### config.mk
export PLATFORM = asap7
export DESIGN_NAME = power_monitor_seq_flat
export DESIGN_NICKNAME = d
export VERILOG_FILES = /design/src/rtl/power_monitor_seq_if.sv /design/src/rtl/power_monitor_seq.sv /design/src/flat_wrapper.sv
export SDC_FILE = /design/constraint.sdc
export NUM_CORES = 1
export LEC_CHECK = 0
export BUFFER_PORTS_ARGS = -buffer_cell BUFx2_ASAP7_75t_R
export CORE_ASPECT_RATIO = 1.5
export CORE_UTILIZATION = 65
export CORNER = BC
export CTS_CLUSTER_SIZE = 24
export DETAILED_ROUTE_END_ITERATION = 10
export PLACE_DENSITY = 0.92
export SLEW_MARGIN = 10
export SYNTH_ARGS = -nofsm -noshare
export SYNTH_HDL_FRONTEND = slang
export SYNTH_SLANG_ARGS = --single-unit
### constraint.sdc
# times in ps, capacitances in fF
create_clock -name clk -period 740 [get_ports clk]
set_clock_uncertainty 15 [all_clocks]
set_input_delay 74 -clock clk [delete_from_list [all_inputs] [get_ports clk]]
set_output_delay 74 -clock clk [all_outputs]
set_load 3 [all_outputs]
### src/rtl/power_monitor_seq_if.sv
// Signal bundle between the power monitor sequencer and its start control,
// supply comparator mux and power switch.
interface power_monitor_seq_if #(
    parameter int NUM_CH = 7,
    parameter int SEL_W  = 3
);
    logic              start;
    logic              data;
    logic [NUM_CH-1:0] enable_mask;
    logic              kill_sw;
    logic [SEL_W-1:0]  sel;
    logic              fault;
    logic [SEL_W-1:0]  fault_ch;
    logic              sample_valid;
    logic              sample_bad;
    logic              scan_done;

    modport master (
        output start, data, enable_mask,
        input  kill_sw, sel, fault, fault_ch, sample_valid, sample_bad, scan_done
    );

    modport slave (
        input  start, data, enable_mask,
        output kill_sw, sel, fault, fault_ch, sample_valid, sample_bad, scan_done
    );
endinterface

### src/rtl/power_monitor_seq.sv
// Multi-channel supply monitor: scans comparator channels through an external
// mux, arms the power switch after one clean scan, trips on persistent faults.
module power_monitor_seq #(
    parameter int              NUM_CH         = 7,
    parameter int              SEL_W          = 3,
    parameter int              DWELL_CYCLES   = 1024,
    parameter logic [NUM_CH-1:0] EXPECT_MASK  = 7'b1010101,
    parameter int              FAULT_LIMIT    = 2,
    parameter int              HOLDOFF_CYCLES = 50000
) (
    input logic                clk,
    input logic                reset,
    power_monitor_seq_if.slave bus
);
    localparam int SEL_N = 1 << SEL_W;
    localparam int DW_W  = $clog2(DWELL_CYCLES);
    localparam int CNT_W = $clog2(FAULT_LIMIT + 1);
    localparam int HO_W  = $clog2(HOLDOFF_CYCLES + 1);

    localparam logic [DW_W-1:0]  DWELL_LAST = DW_W'(DWELL_CYCLES - 1);
    localparam logic [HO_W-1:0]  HOLD_LAST  = HO_W'(HOLDOFF_CYCLES - 1);
    localparam logic [CNT_W-1:0] CNT_LIMIT  = CNT_W'(FAULT_LIMIT);
    localparam logic [SEL_W-1:0] SEL_LAST   = SEL_W'(NUM_CH - 1);
    localparam logic [SEL_N-1:0] EXP_EXT    = SEL_N'(EXPECT_MASK);

    typedef enum logic [1:0] {IDLE, ARMING, RUN, TRIPPED} state_t;

    state_t           state, state_n;
    logic [DW_W-1:0]  dwell, dwell_n;
    logic [HO_W-1:0]  hold, hold_n;
    logic [CNT_W-1:0] bad_cnt   [SEL_N];
    logic [CNT_W-1:0] bad_cnt_n [SEL_N];
    logic [CNT_W-1:0] cnt_new;
    logic [SEL_W-1:0] sel_q, sel_n, fault_ch_q, fault_ch_n;
    logic             kill_q, kill_n, fault_q, fault_n;
    logic             sv_q, sv_n, sb_q, sb_n, sd_q, sd_n;
    logic             trip, clear_cnt;

    logic [SEL_N-1:0] en_ext;
    logic             sample, last_ch, bad;

    // Index-width-matched views so any legal NUM_CH/SEL_W pairing selects cleanly.
    assign en_ext  = SEL_N'(bus.enable_mask);
    assign sample  = (dwell == DWELL_LAST);
    assign last_ch = (sel_q == SEL_LAST);
    assign bad     = en_ext[sel_q] & (bus.data != EXP_EXT[sel_q]);

    assign bus.kill_sw      = kill_q;
    assign bus.sel          = sel_q;
    assign bus.fault        = fault_q;
    assign bus.fault_ch     = fault_ch_q;
    assign bus.sample_valid = sv_q;
    assign bus.sample_bad   = sb_q;
    assign bus.scan_done    = sd_q;

    always_ff @(posedge clk) begin
        if (reset) begin
            state      <= IDLE;
            dwell      <= '0;
            hold       <= '0;
            sel_q      <= '0;
            kill_q     <= 1'b0;
            fault_q    <= 1'b0;
            fault_ch_q <= '0;
            sv_q       <= 1'b0;
            sb_q       <= 1'b0;
            sd_q       <= 1'b0;
            for (int unsigned i = 0; i < SEL_N; i++) bad_cnt[i] <= '0;
        end else begin
            state      <= state_n;
            dwell      <= dwell_n;
            hold       <= hold_n;
            sel_q      <= sel_n;
            kill_q     <= kill_n;
            fault_q    <= fault_n;
            fault_ch_q <= fault_ch_n;
            sv_q       <= sv_n;
            sb_q       <= sb_n;
            sd_q       <= sd_n;
            bad_cnt    <= bad_cnt_n;
        end
    end

    always_comb begin
        state_n    = state;
        dwell_n    = dwell;
        hold_n     = hold;
        sel_n      = sel_q;
        kill_n     = kill_q;
        fault_n    = fault_q;
        fault_ch_n = fault_ch_q;
        sv_n       = 1'b0;
        sb_n       = 1'b0;
        sd_n       = 1'b0;
        bad_cnt_n  = bad_cnt;
        cnt_new    = bad_cnt[sel_q];
        trip       = 1'b0;
        clear_cnt  = 1'b0;

        case (state)
            IDLE: begin
                kill_n    = 1'b0;
                sel_n     = '0;
                dwell_n   = '0;
                clear_cnt = 1'b1;
                if (bus.start) begin
                    state_n    = ARMING;
                    fault_n    = 1'b0;
                    fault_ch_n = '0;
                end
            end
            ARMING, RUN: begin
                if (sample) begin
                    dwell_n = '0;
                    sel_n   = last_ch ? '0 : sel_q + 1'b1;
                    sv_n    = 1'b1;
                    sb_n    = bad;
                    sd_n    = last_ch;
                    if (state == ARMING) begin
                        trip = bad;
                    end else begin
                        if (!bad)
                            cnt_new = '0;
                        else if (cnt_new != CNT_LIMIT)
                            cnt_new = cnt_new + 1'b1;
                        bad_cnt_n[sel_q] = cnt_new;
                        trip = (cnt_new == CNT_LIMIT);
                    end
                end else begin
                    dwell_n = dwell + 1'b1;
                end

                // Trip outranks start falling; start falling outranks arming completion.
                if (trip) begin
                    state_n    = TRIPPED;
                    kill_n     = 1'b0;
                    fault_n    = 1'b1;
                    fault_ch_n = sel_q;
                    hold_n     = '0;
                end else if (!bus.start) begin
                    state_n   = IDLE;
                    kill_n    = 1'b0;
                    sel_n     = '0;
                    dwell_n   = '0;
                    clear_cnt = 1'b1;
                end else if (state == ARMING && sample && last_ch) begin
                    state_n = RUN;
                    kill_n  = 1'b1;
                end
            end
            TRIPPED: begin
                kill_n = 1'b0;
                if (hold != HOLD_LAST) begin
                    hold_n = hold + 1'b1;
                end else if (!bus.start) begin
                    state_n = IDLE;
                    sel_n   = '0;
                    dwell_n = '0;
                end
            end
            default: state_n = IDLE;
        endcase

        if (clear_cnt)
            for (int unsigned i = 0; i < SEL_N; i++) bad_cnt_n[i] = '0;
    end
endmodule

### src/flat_wrapper.sv
// flat-port wrapper written by rule: the top's interface ports become plain ports
module power_monitor_seq_flat 
#(
    parameter int              NUM_CH         = 7,
    parameter int              SEL_W          = 3,
    parameter int              DWELL_CYCLES   = 1024,
    parameter logic [NUM_CH-1:0] EXPECT_MASK  = 7'b1010101,
    parameter int              FAULT_LIMIT    = 2,
    parameter int              HOLDOFF_CYCLES = 50000
)
  (clk, reset, bus_start, bus_data, bus_enable_mask, bus_kill_sw, bus_sel, bus_fault, bus_fault_ch, bus_sample_valid, bus_sample_bad, bus_scan_done);
  power_monitor_seq_if #(.NUM_CH(NUM_CH), .SEL_W(SEL_W)) bus_i ();
  input logic clk;
  input logic reset;
  input wire logic [$bits(bus_i.start)-1:0] bus_start;
  input wire logic [$bits(bus_i.data)-1:0] bus_data;
  input wire logic [$bits(bus_i.enable_mask)-1:0] bus_enable_mask;
  output wire logic [$bits(bus_i.kill_sw)-1:0] bus_kill_sw;
  output wire logic [$bits(bus_i.sel)-1:0] bus_sel;
  output wire logic [$bits(bus_i.fault)-1:0] bus_fault;
  output wire logic [$bits(bus_i.fault_ch)-1:0] bus_fault_ch;
  output wire logic [$bits(bus_i.sample_valid)-1:0] bus_sample_valid;
  output wire logic [$bits(bus_i.sample_bad)-1:0] bus_sample_bad;
  output wire logic [$bits(bus_i.scan_done)-1:0] bus_scan_done;
  assign bus_i.start = bus_start;
  assign bus_i.data = bus_data;
  assign bus_i.enable_mask = bus_enable_mask;
  assign bus_kill_sw = bus_i.kill_sw;
  assign bus_sel = bus_i.sel;
  assign bus_fault = bus_i.fault;
  assign bus_fault_ch = bus_i.fault_ch;
  assign bus_sample_valid = bus_i.sample_valid;
  assign bus_sample_bad = bus_i.sample_bad;
  assign bus_scan_done = bus_i.scan_done;
  power_monitor_seq #(.NUM_CH(NUM_CH), .SEL_W(SEL_W), .DWELL_CYCLES(DWELL_CYCLES), .EXPECT_MASK(EXPECT_MASK), .FAULT_LIMIT(FAULT_LIMIT), .HOLDOFF_CYCLES(HOLDOFF_CYCLES)) u_core (.clk(clk), .reset(reset), .bus(bus_i));
endmodule
==> results, run 1 <==
- In this design, the stage delay of the slowest critical-path cell is 101 ps.
- The die area is slightly above 100 µm².
- The worst endpoint required time is 759 ps.
- The synthesized area per cell is ~0.12 µm².
- The antenna cell count is 0.
- Measured on the finished design, the core utilization comes to 0.716.
- The critical-path maximum fanout is 28.
- Of the synthesized area, sequential elements account for 0.380.
- The wire-length estimate of the detail-placed layout is 552 µm.
- Setup repair after global routing left no endpoint under its margin.
- Internal power comes to 152 µW.
- Clock latency on the worst-skew pair, taken at its later pin, is around 43 ps.
- The worst path needs 345 ps of the cycle, external delays included.
- The number of global-route vias before repair came to roughly 2800.
- The category of the critical setup timing path is flop to flop.
- After detailed routing, the M3 layer carries 427 µm of wire.
- The clock tree from TritonCTS is built.
- The number of CTS-inserted buffers is 5.
- The number of clock sinks seen by CTS is 56.
- The routed layout has 2932 vias.
- The number of buffers and inverters on the critical path is 1.
- After clock tree synthesis, the clock-pin slew on the worst setup and hold paths is 32 ps.
- Timing would allow up to 2900 MHz.
- Including well taps, the total number of placed cells is 424.
- Traced cell by cell, the critical path runs through INVx2 > AND2x2 > AO221x1 > AND4x1 > OA21x2 > OAI21x1 > AOI21x1 > OA211x2.
- The total leakage power is 28.7 nW.
- The count of nets after finishing is 370.
- The switching share of total power is 0.322.
- The flow ran to the end, and the final reports show no timing, DRC or antenna violations.
- Of the available clock period, the critical path in the final layout requires 0.466.
- Fill cells in the final layout number 340.
- Of the cells placed in the final design, the portion with a size suffix greater than 1 is 0.286.
- Dividing the detail-routed wire length by the instance count gives 1.68 µm.
- Entering global routing, the biggest net connects 29 pins.
- The number of max-capacitance violations reported is 0.
- From synthesis to final layout, the design area changed by 6.79%.
- In the final timing run, aggregate negative setup slack is 0 ps.
- The library cell contributing the largest single delay on the critical path is DFFHQNx1.
- Across the VDD grid, the largest voltage drop is 931 µV.
- The die outline height is 12.0 µm.
- Across every metal layer, demand over resource in global routing totals 0.0907.
- The library cell used most frequently in the layout, excluding fill and tap cells, is DFFHQNx1.
- For the pin with the worst max-slew slack, the measured transition is 158 ps.
- The worst relative slew slack is 0.505.
- The mapped netlist covers 42.9 µm².
- The count of state elements after synthesis is 56.
- The die is 8.64 µm wide.
- The length of routed wiring on M2 is 234 µm.
- The detailed-route vias per instance is ~6.8.
- The row count is 36.
- The core region is 64.0 µm².
- The number of cells produced by synthesis is roughly 350.
- The count of pins on the block boundary is 22.
- The multi-input combinational cells in the finished layout cover a total of 24.0 µm².
- In the routed design, unresolved DRC markers number 0.
- The share of total power dissipated in sequential elements is 0.563.
- Summed over all layers, the global routing overflow is 0.
- The cell area power density is 4880 mW/mm².
- The detailed router used layers up to and including M5.
- The total count of hold-check failures in the final report is 0.
- The wire length reported by the detailed router is 720 µm.
- The worst setup path is captured at a flop.
- At the end of routability-driven placement, the weighted congestion stood at 0.538.
- Setup violations remaining at the end of the flow were counted as 0.
- The share of total power dissipated in combinational logic is 0.247.
- Buffers added to address setup during post-CTS repair amount to 0.
- For this design the total switching power over the nets is between 70 and 80 µW.
- The initial utilization of the core area, before any placement, comes to 0.671.
- STA classifies the critical path startpoint as a flop.
- The type of the tightest min-delay check is flop to flop.
- The top cell family by delay on the critical path is compound AO/OA/AOI/OAI gates.
- The detailed router finished its first iteration with 69 violations.
- Clock tree synthesis selected as its root buffer the cell BUFx2.
- The maximum level of the CTS H-tree is 2.
- For the worst setup path, the data arrival time is around 360 ps.
- Post-CTS repair changed the size of 0 cells.
- The number of standard cells in the final layout excluding fillers is 429.
- Input and output buffers added on the ports amount to 21.
- In this run the deepest clock path goes through 2 buffers.
- The first global-routing pass estimated 1.19 mm of wire.
- The post-synth net total is around 360.
- The detailed-routed wire length on M4 is between 30 and 40 µm.
- Hold repair after CTS inserted 0 buffers.
- Synthesis instantiated 29 different standard cells from the library.
- The number of pins with negative max-slew slack in the final report was 0.
- The share of total power dissipated in the clock network is 0.189.
- The first detailed-routing pass ran for 4 iterations.
- In the final layout, flip-flops and latches occupy roughly 16 µm².
- The total of warnings raised by yosys is 1.
- The final antenna-violating net count is 0.
- Leaving out fill and tap cells, the most frequent cells in the layout are DFFHQNx1 (56), NAND2x1 (51), INVx1 (34).
worst register-to-register path: cells and delay by family (launching register included):
kind	cells	stage delay (ps)
AOI/OAI and AO/OA	5	125
DFF	1	101
and+or+nand+nor	2	65
buffers and inverters	1	31
registers in the layout (all words and copies together), names as in the netlist, named ones only:
signal and count:
u_core.bus.sample_valid 1, u_core.bus.sel 3, u_core.bus.fault_ch 3, u_core.bus.fault 1, u_core.dwell 10, u_core.bus.sample_bad 1, u_core.bus.kill_sw 1, u_core.state 2
u_core.bus.scan_done 1, u_core.bad_cnt 16, u_core.hold 16
area by class of cell:
| type | instances | area share |
|---|---|---|
| flip-flops and latches | 56 | 0.356 |
| well taps | 72 | 0.0458 |
| clock buffers | 5 | 0.00795 |
| multi-input cells | 240 | 0.523 |
| repair buffers | 21 | 0.0334 |
| inverters | 35 | 0.0337 |
power by group through the flow:
stage	clock network [mW]	registers, mW	logic [mW]
finish	0.0423	0.126	0.0553
global route	0.0449	0.126	0.0577
CTS	0.0421	0.126	0.0552
detailed placement	0	0.130	0.0552
global placement	0	0.130	0.0546
floorplan	0	0.125	0.0564
synth_stat cells:
master / number / share of area
AO32x1: 3 / 0.0081
OA22x2: 1 / 0.0034
DFFHQNx1: 56 / 0.38
INVx1: 34 / 0.035
OR2x2: 13 / 0.026
NAND2x1: 51 / 0.10
AO21x1: 11 / 0.022
OR5x1: 3 / 0.0081
INVx2: 1 / 0.0014
AND4x1: 3 / 0.0071
AOI211x1: 2 / 0.0081
OA211x2: 26 / 0.071
AO221x1: 4 / 0.014
AND2x2: 15 / 0.031
AND2x4: 1 / 0.0034
OAI21x1: 5 / 0.014
NOR2x1: 10 / 0.020
AND3x1: 19 / 0.039
OR4x1: 12 / 0.029
AOI21x1: 13 / 0.035
OA21x2: 11 / 0.026
XOR2x2: 4 / 0.015
BUFx3: 4 / 0.0081
XNOR2x2: 2 / 0.0075
BUFx2: 10 / 0.017
OR3x1: 27 / 0.055
OR3x2: 2 / 0.0048
AOI221x1: 1 / 0.0048
AO22x1: 1 / 0.0031
worst paths after layout:
kind | slack (ps) | startpoint | cells after the start | endpoint
worst max register to register | 395 | u_core.bus.sel[0]$_SDFFE_PP0P_ | 8 | u_core.bad_cnt[7]$_SDFFE_PP0P_
worst min register to register | 22 | u_core.dwell[9]$_SDFFE_PP0P_ | 1 | u_core.dwell[9]$_SDFFE_PP0P_
worst min-delay path | 22 | u_core.dwell[9]$_SDFFE_PP0P_ | 1 | u_core.dwell[9]$_SDFFE_PP0P_
worst max-delay path | 395 | u_core.bus.sel[0]$_SDFFE_PP0P_ | 8 | u_core.bad_cnt[7]$_SDFFE_PP0P_
metal layers:
metal | track usage | up-vias
M4 | 0.0243 | 25
M7 | 0 | -
M5 | 0.0316 | 0
M1 | - | 1221
M3 | 0.229 | 99
M6 | 0 | 0
M2 | 0.151 | 1587
cells by family after synthesis:
kind of cell / Yosys count / share of synthesized area
AND/OR/NAND/NOR: 156 / 0.327
AO/OA/AOI/OAI: 78 / 0.209
flip-flops: 56 / 0.380
buffers and inverters: 49 / 0.0611
XOR/XNOR: 6 / 0.0224
metrics by stage:
stage / setup slack (ps) / instance area (µm²) / hold WS, ps / total power [mW]
finish: 395 / 45.9 / 22.1 / 0.224
global route: 384 / 45.9 / 23.7 / 0.229
CTS: 399 / 45.9 / 21.8 / 0.223
detailed placement: 398 / 45.5 / 20.6 / 0.186
global placement: 402 / 45.5 / 20.5 / 0.185
floorplan: 434 / 42.9 / 19.4 / 0.182
No activity file was read; power rests on OpenSTA's default activity.
==> run 2, diff against run 1 <==
- CORE_UTILIZATION: 65 -> 60
- PLACE_DENSITY: 0.92 -> 0.86
- clock period: 740 -> 355 ps (I/O delays scaled with it)
==> results, run 2 (synthesized netlist as in run 1, its figures left out) <==
- The total routing usage reported by global routing came to 0.0860 (was 0.0907).
- CP cell instances: OR4x1 > OR3x1 > OR3x2 > OR3x2 > OR4x1 > OR4x1 > XOR2x2 > AND2x4 (was INVx2 > AND2x2 > AO221x1 > AND4x1 > OA21x2 > OAI21x1 > AOI21x1 > OA211x2).
- The number of cells in the design after placement is 431 (was 424).
- The share of cells above drive strength 1 came to 0.296 (was 0.286).
- The type of the tightest min-delay check is input port to flop (was flop to flop).
- The number of DRC markers in iteration 0 is 61 (was 69).
- The first-pass GRT wire length is 1.23 mm (was 1.19 mm).
- The worst hold slack after final layout is 5.79 ps (was 22.1 ps).
- The category of the critical setup timing path is flop to flop (unchanged).
- The starting density of the core is 0.610 (was 0.671).
- The length of the first detailed-routing pass in iterations is 4 (unchanged).
- The worst slack after detailed placement was 37.9 ps (was 398 ps).
- Result of the run: finished clean (unchanged).
- The number of max-capacitance violations reported is 0 (unchanged).
- Counting stages on the worst path, the most repeated cell is OR4x1.
- The routability-driven placement congestion ratio is 0.567 (was 0.538).
- The total of buffers placed on input and output ports is 21 (unchanged).
- The number of clock sinks seen by CTS is 56 (unchanged).
- Registers with the most flip-flops: u_core.bad_cnt (16), u_core.hold (16), u_core.dwell (10) (unchanged).
- The worst-margin pin slew is 86.7 ps (was 158 ps).
- The relative area change from synthesis to final layout is 8.39% (was 6.79%).
- Unrepaired setup endpoints after global routing: no (unchanged).
- The cell area power density came to 10600 mW/mm² (was 4880 mW/mm²).
- The antenna cell count came to 0 (unchanged).
- The count of nets after finishing is 373 (was 370).
- The biggest cell delay along the critical path is 54 ps (was 101 ps).
- The count of pins on the block boundary is 22 (unchanged).
- The power consumption is 493 µW (was 224 µW).
- The data arrival time of the worst path is 342 ps (was 364 ps).
- The total global routing overflow is 0 (unchanged).
- The final total negative setup slack is 0 ps (unchanged).
- The wire length reported by the detailed router was 723 µm (was 720 µm).
- The floorplan die width came to 8.91 µm (was 8.64 µm).
- The maximum ir drop on the vdd rail is 2150 µV (was 931 µV).
- The placed wire-length estimate came to 543 µm (was 552 µm).
- The post-layout utilization of the core is 0.661 (was 0.716).
- The count of final setup violators was 0 (unchanged).
- The final setup slack of the worst path was 37.2 ps (was 395 ps).
- The startpoint kind of the worst setup timing path is a flop (unchanged).
- The worst setup slack for register-to-register paths is 37 ps (was 395 ps).
- The overall via count from detail_route came to 2995 (was 2932).
- The final period utilization is 0.895 (was 0.466).
- The clock latency reported for the late side of the worst-skew pair was 45 ps (was 43 ps).
- The maximum achievable frequency came to 3150 MHz (was 2900 MHz).
- The total leakage power is 29.4 nW (was 28.7 nW).
- The die area is 110 µm² (was 103 µm²).
- The post-CTS setup buffer count is 0 (unchanged).
- The pin count of the biggest net entering global routing came to 26 (was 29).
- The number of global-route vias before repair is 2952 (was 2840).
- The clock tree from TritonCTS is built (unchanged).
- The total count of hold-check failures in the final report is 0 (unchanged).
- The row count came to 38 (was 36).
- The minimum clock period is 318 ps (was 345 ps).
- The instance area at placement is 45.9 µm² (was 45.5 µm²).
- The post-cts gate resize count was 0 (unchanged).
- The maximum level of the CTS H-tree is 2 (unchanged).
- The worst relative slew slack came to 0.729 (was 0.505).
- The number of CTS-inserted buffers is 5 (unchanged).
- The final antenna-violating net count came to 0 (unchanged).
- The nature of the critical path endpoint is a flop (unchanged).
- The number of pins with negative max-slew slack in the final report is 0 (unchanged).
- The area inside the core boundary is 70.4 µm² (was 64.0 µm²).
- The summed area of non-filler cells in the final layout is 46.5 µm² (was 45.9 µm²).
- The library cell contributing the largest single delay on the critical path is DFFHQNx1 (unchanged).
- The die outline height was 12.4 µm (was 12.0 µm).
- The critical-path maximum fanout is 5 (was 28).
- The number of standard cells in the final layout excluding fillers is 438 (was 429).
- The per-cell routed wire length is 1.65 µm (was 1.68 µm).
- The CTS clock-pin slew for the worst setup and hold paths came to 35 ps (was 32 ps).
- The root buffer cell is BUFx2 (unchanged).
- The worst endpoint required time is 380 ps (was 759 ps).
- The number of remaining DRC errors was 0 (unchanged).
- The number of buffers added to fix hold violations after cts was 0 (unchanged).
- The detailed-route vias per instance was 6.84 (was 6.83).
- The commonest non-fill, non-tap cell in the layout is DFFHQNx1 (unchanged).
- Top library cells by usage in the layout, fill and taps aside: DFFHQNx1 (56), NAND2x1 (51), INVx1 (34) (unchanged).
- The buffer depth of the longest clock path was 2 (unchanged).
[run 2: final timing paths]
check / from / depth (start not counted) / end
max: u_core.hold[0]$_SDFFE_PP0P_ / 8 / u_core.hold[15]$_SDFFE_PP0P_
min: reset / 2 / u_core.hold[13]$_SDFFE_PP0P_
max reg2reg: u_core.hold[0]$_SDFFE_PP0P_ / 8 / u_core.hold[15]$_SDFFE_PP0P_
min reg2reg: u_core.dwell[9]$_SDFFE_PP0P_ / 1 / u_core.dwell[9]$_SDFFE_PP0P_
[run 2: worst max-delay path: cells and delay by family, from the launching register on]
family        cells  cell delay [ps]
simple gates      7              215
flops             1               54
xor+xnor          1               27
[run 2: final cells by class]
cell class	count	area [µm²]
Inverter	35	1.55
Clock buffer	7	0.671
Timing Repair Buffer	24	1.79
Fill cell	375	23.8
Multi-Input combinational cell	240	24.0
Tap cell	76	2.22
Sequential cell	56	16.3
[run 2: where the power goes]
group / switching, mW / total, mW / leakage (nW) / internal, mW
logic: 0.0660 / 0.115 / 19.7 / 0.0490
clock network: 0.0728 / 0.115 / 0.489 / 0.0420
registers: 0.0151 / 0.263 / 9.19 / 0.248
total: 0.154 / 0.493 / 29.4 / 0.339
[run 2: per-layer routing]
layer,track usage,vias up,wire [µm]
M2,0.156,1610,245
M7,0,-,0
M6,0,0,0
M1,-,1229,-
M3,0.205,124,411
M4,0.0216,32,38
M5,0.0312,0,28
==> run 3, diff against run 2 <==
- clock period: 355 -> 360 ps (I/O delays scaled with it)
==> results, run 3 (synthesized netlist as in run 1, its figures left out) <==
- Result of the run: finished clean (unchanged).
- The minimum clock period is 318 ps (about the same).
- The type of the tightest min-delay check is input port to flop (unchanged).
- The number of global-route vias before repair is 2922 (was 2952).
- The maximum level of the CTS H-tree was 2 (unchanged).
- The clock tree from TritonCTS is built (unchanged).
- The pin count of the biggest net entering global routing came to 26 (unchanged).
- The final antenna-violating net count is 0 (unchanged).
- The switching share of total power is 0.304 (was 0.312).
- The summed area of non-filler cells in the final layout is 46.8 µm² (was 46.5 µm²).
- The worst hold slack after final layout was 7.32 ps (was 5.79 ps).
- The wire length reported by the detailed router is 717 µm (was 723 µm).
- The post-cts gate resize count came to 0 (unchanged).
- The category of the critical setup timing path is flop to flop (unchanged).
- The total global routing overflow is 0 (unchanged).
- The maximum achievable frequency is 3150 MHz (about the same).
- The cell area power density was 10900 mW/mm² (was 10600 mW/mm²).
- The die area is 110 µm² (unchanged).
- Registers with the most flip-flops: u_core.bad_cnt (16), u_core.hold (16), u_core.dwell (10) (unchanged).
- The number of CTS-inserted buffers is 5 (unchanged).
- The commonest non-fill, non-tap cell in the layout is DFFHQNx1 (unchanged).
- The CTS clock-pin slew for the worst setup and hold paths is 37 ps (was 35 ps).
- CP cell instances: OR4x1 > OR3x1 > OR3x2 > OR3x2 > OR4x1 > OR4x1 > XOR2x2 > AND2x4 (unchanged).
- The instance area at placement is 45.9 µm² (unchanged).
- The post-layout utilization of the core was 0.665 (was 0.661).
- The final period utilization is 0.883 (was 0.895).
- The instance count on the critical path is 8 (unchanged).
- The part of the power in registers is 0.506 (was 0.533).
- The length of the first detailed-routing pass in iterations was 4 (unchanged).
- The worst path buffer plus inverter count is 0 (unchanged).
- The library cell contributing the largest single delay on the critical path is DFFHQNx1 (unchanged).
- The final total negative setup slack came to 0 ps (unchanged).
- The share of cells above drive strength 1 is 0.298 (was 0.296).
- The critical-path maximum fanout is 5 (unchanged).
- The worst relative slew slack is 0.723 (was 0.729).
- The count of final setup violators is 0 (unchanged).
- The maximum ir drop on the vdd rail is 3170 µV (was 2150 µV).
- The post-CTS setup buffer count is 0 (unchanged).
- The worst endpoint required time is 385 ps (was 380 ps).
- The buffer depth of the longest clock path is 2 (unchanged).
- Top library cells by usage in the layout, fill and taps aside: DFFHQNx1 (56), NAND2x1 (51), INVx1 (34) (unchanged).
- The biggest cell delay along the critical path was 55 ps (was 54 ps).
- The first-pass GRT wire length is 1.21 mm (was 1.23 mm).
- The power spent charging and discharging nets is 156 µW (was 154 µW).
- The row count came to 38 (unchanged).
- The number of standard cells in the final layout excluding fillers is 439 (was 438).
- The share of total power in combinational logic was 0.222 (was 0.234).
- The worst setup slack for register-to-register paths is 42 ps (was 37 ps).
- The clock latency reported for the late side of the worst-skew pair came to 45 ps (about the same).
- The floorplan die width is 8.91 µm (unchanged).
- The top cell family by delay on the critical path is simple AND/OR/NAND/NOR gates (unchanged).
- The number of pins with negative max-slew slack in the final report is 0 (unchanged).
- The number of DRC markers in iteration 0 is 78 (was 61).
- The total of buffers placed on input and output ports is 21 (unchanged).
- The internal power consumption is 357 µW (was 339 µW).
- The root buffer cell is BUFx2 (unchanged).
- The worst-margin pin slew is 88.6 ps (was 86.7 ps).
- The total count of hold-check failures in the final report is 0 (unchanged).
- The data arrival time of the worst path is 343 ps (was 342 ps).
- The number of cells in the design after placement is 431 (unchanged).
- The area inside the core boundary is 70.4 µm² (unchanged).
- The number of clock sinks seen by CTS is 56 (unchanged).
- The placed wire-length estimate is 535 µm (was 543 µm).
- The startpoint kind of the worst setup timing path is a flop (unchanged).
- The per-cell routed wire length is 1.63 µm (was 1.65 µm).
- The power consumption came to 512 µW (was 493 µW).
- The overall via count from detail_route is 2972 (was 2995).
- The count of nets after finishing is 373 (unchanged).
- The nature of the critical path endpoint is a flop (unchanged).
- The share of power burned in the clock network was 0.272 (was 0.233).
- The number of buffers added to fix hold violations after cts is 0 (unchanged).
- The relative area change from synthesis to final layout was 9.03% (was 8.39%).
- The count of pins on the block boundary came to 22 (unchanged).
- The routability-driven placement congestion ratio came to 0.568 (was 0.567).
- Unrepaired setup endpoints after global routing: no (unchanged).
- The cell depth of the worst min-delay path is 2 (unchanged).
- The final setup slack of the worst path is 42.3 ps (was 37.2 ps).
- The most used cell along the critical path is OR4x1 (unchanged).
- The total routing usage reported by global routing came to 0.0849 (was 0.0860).
- The total leakage power is 29.7 nW (was 29.4 nW).
- The number of remaining DRC errors is 0 (unchanged).
- The number of max-capacitance violations reported is 0 (unchanged).
- The worst slack after detailed placement is 42.3 ps (was 37.9 ps).
- The die outline height is 12.4 µm (unchanged).
- The antenna cell count was 0 (unchanged).
- The starting density of the core is 0.610 (unchanged).
- The number of fill cells in the layout came to 380 (was 375).
- The depth of the worst register-to-register path is 8 (unchanged).
- The detailed-route vias per instance is 6.77 (was 6.84).
## run 3: routing by layer
layer | global-route usage | wire (µm) | up-vias
M1 | - | - | 1230
M2 | 0.155 | 248 | 1608
M3 | 0.203 | 411 | 108
M4 | 0.0189 | 30 | 26
M5 | 0.0312 | 26 | 0
M6 | 0 | 0 | 0
M7 | 0 | 0 | -
## run 3: worst paths after layout
kind,to,startpoint
hold reg to reg,u_core.dwell[9]$_SDFFE_PP0P_,u_core.dwell[9]$_SDFFE_PP0P_
hold / removal,u_core.hold[10]$_SDFFE_PP0P_,reset
setup reg to reg,u_core.hold[15]$_SDFFE_PP0P_,u_core.hold[0]$_SDFFE_PP0P_
setup / recovery,u_core.hold[15]$_SDFFE_PP0P_,u_core.hold[0]$_SDFFE_PP0P_
## run 3: final cells by class
class,count,area (µm²),area share
multi-input combinational,240,24.0,0.512
tap,76,2.22,0.0473
clock buffer,8,0.948,0.0202
inverter,35,1.55,0.0330
sequential,56,16.3,0.349
timing repair buffer,24,1.79,0.0383
## run 3: worst register-to-register path, stage delays in order, from the launching register on
cell      delay, ps
DFFHQNx1         55
OR4x1            40
OR3x1            32
OR3x2            32
OR3x2            32
OR4x1            35
OR4x1            32
XOR2x2           27
AND2x4           13
## run 3: power by group through the flow
stage                     Sequential [mW]  Combinational, mW  Clock (mW)
after floorplan                     0.257              0.116           0
after global placement              0.268              0.112           0
after detailed placement            0.268              0.113           0
after CTS                           0.259              0.113       0.139
after global routing                0.260              0.119       0.145
final                               0.259              0.114       0.139
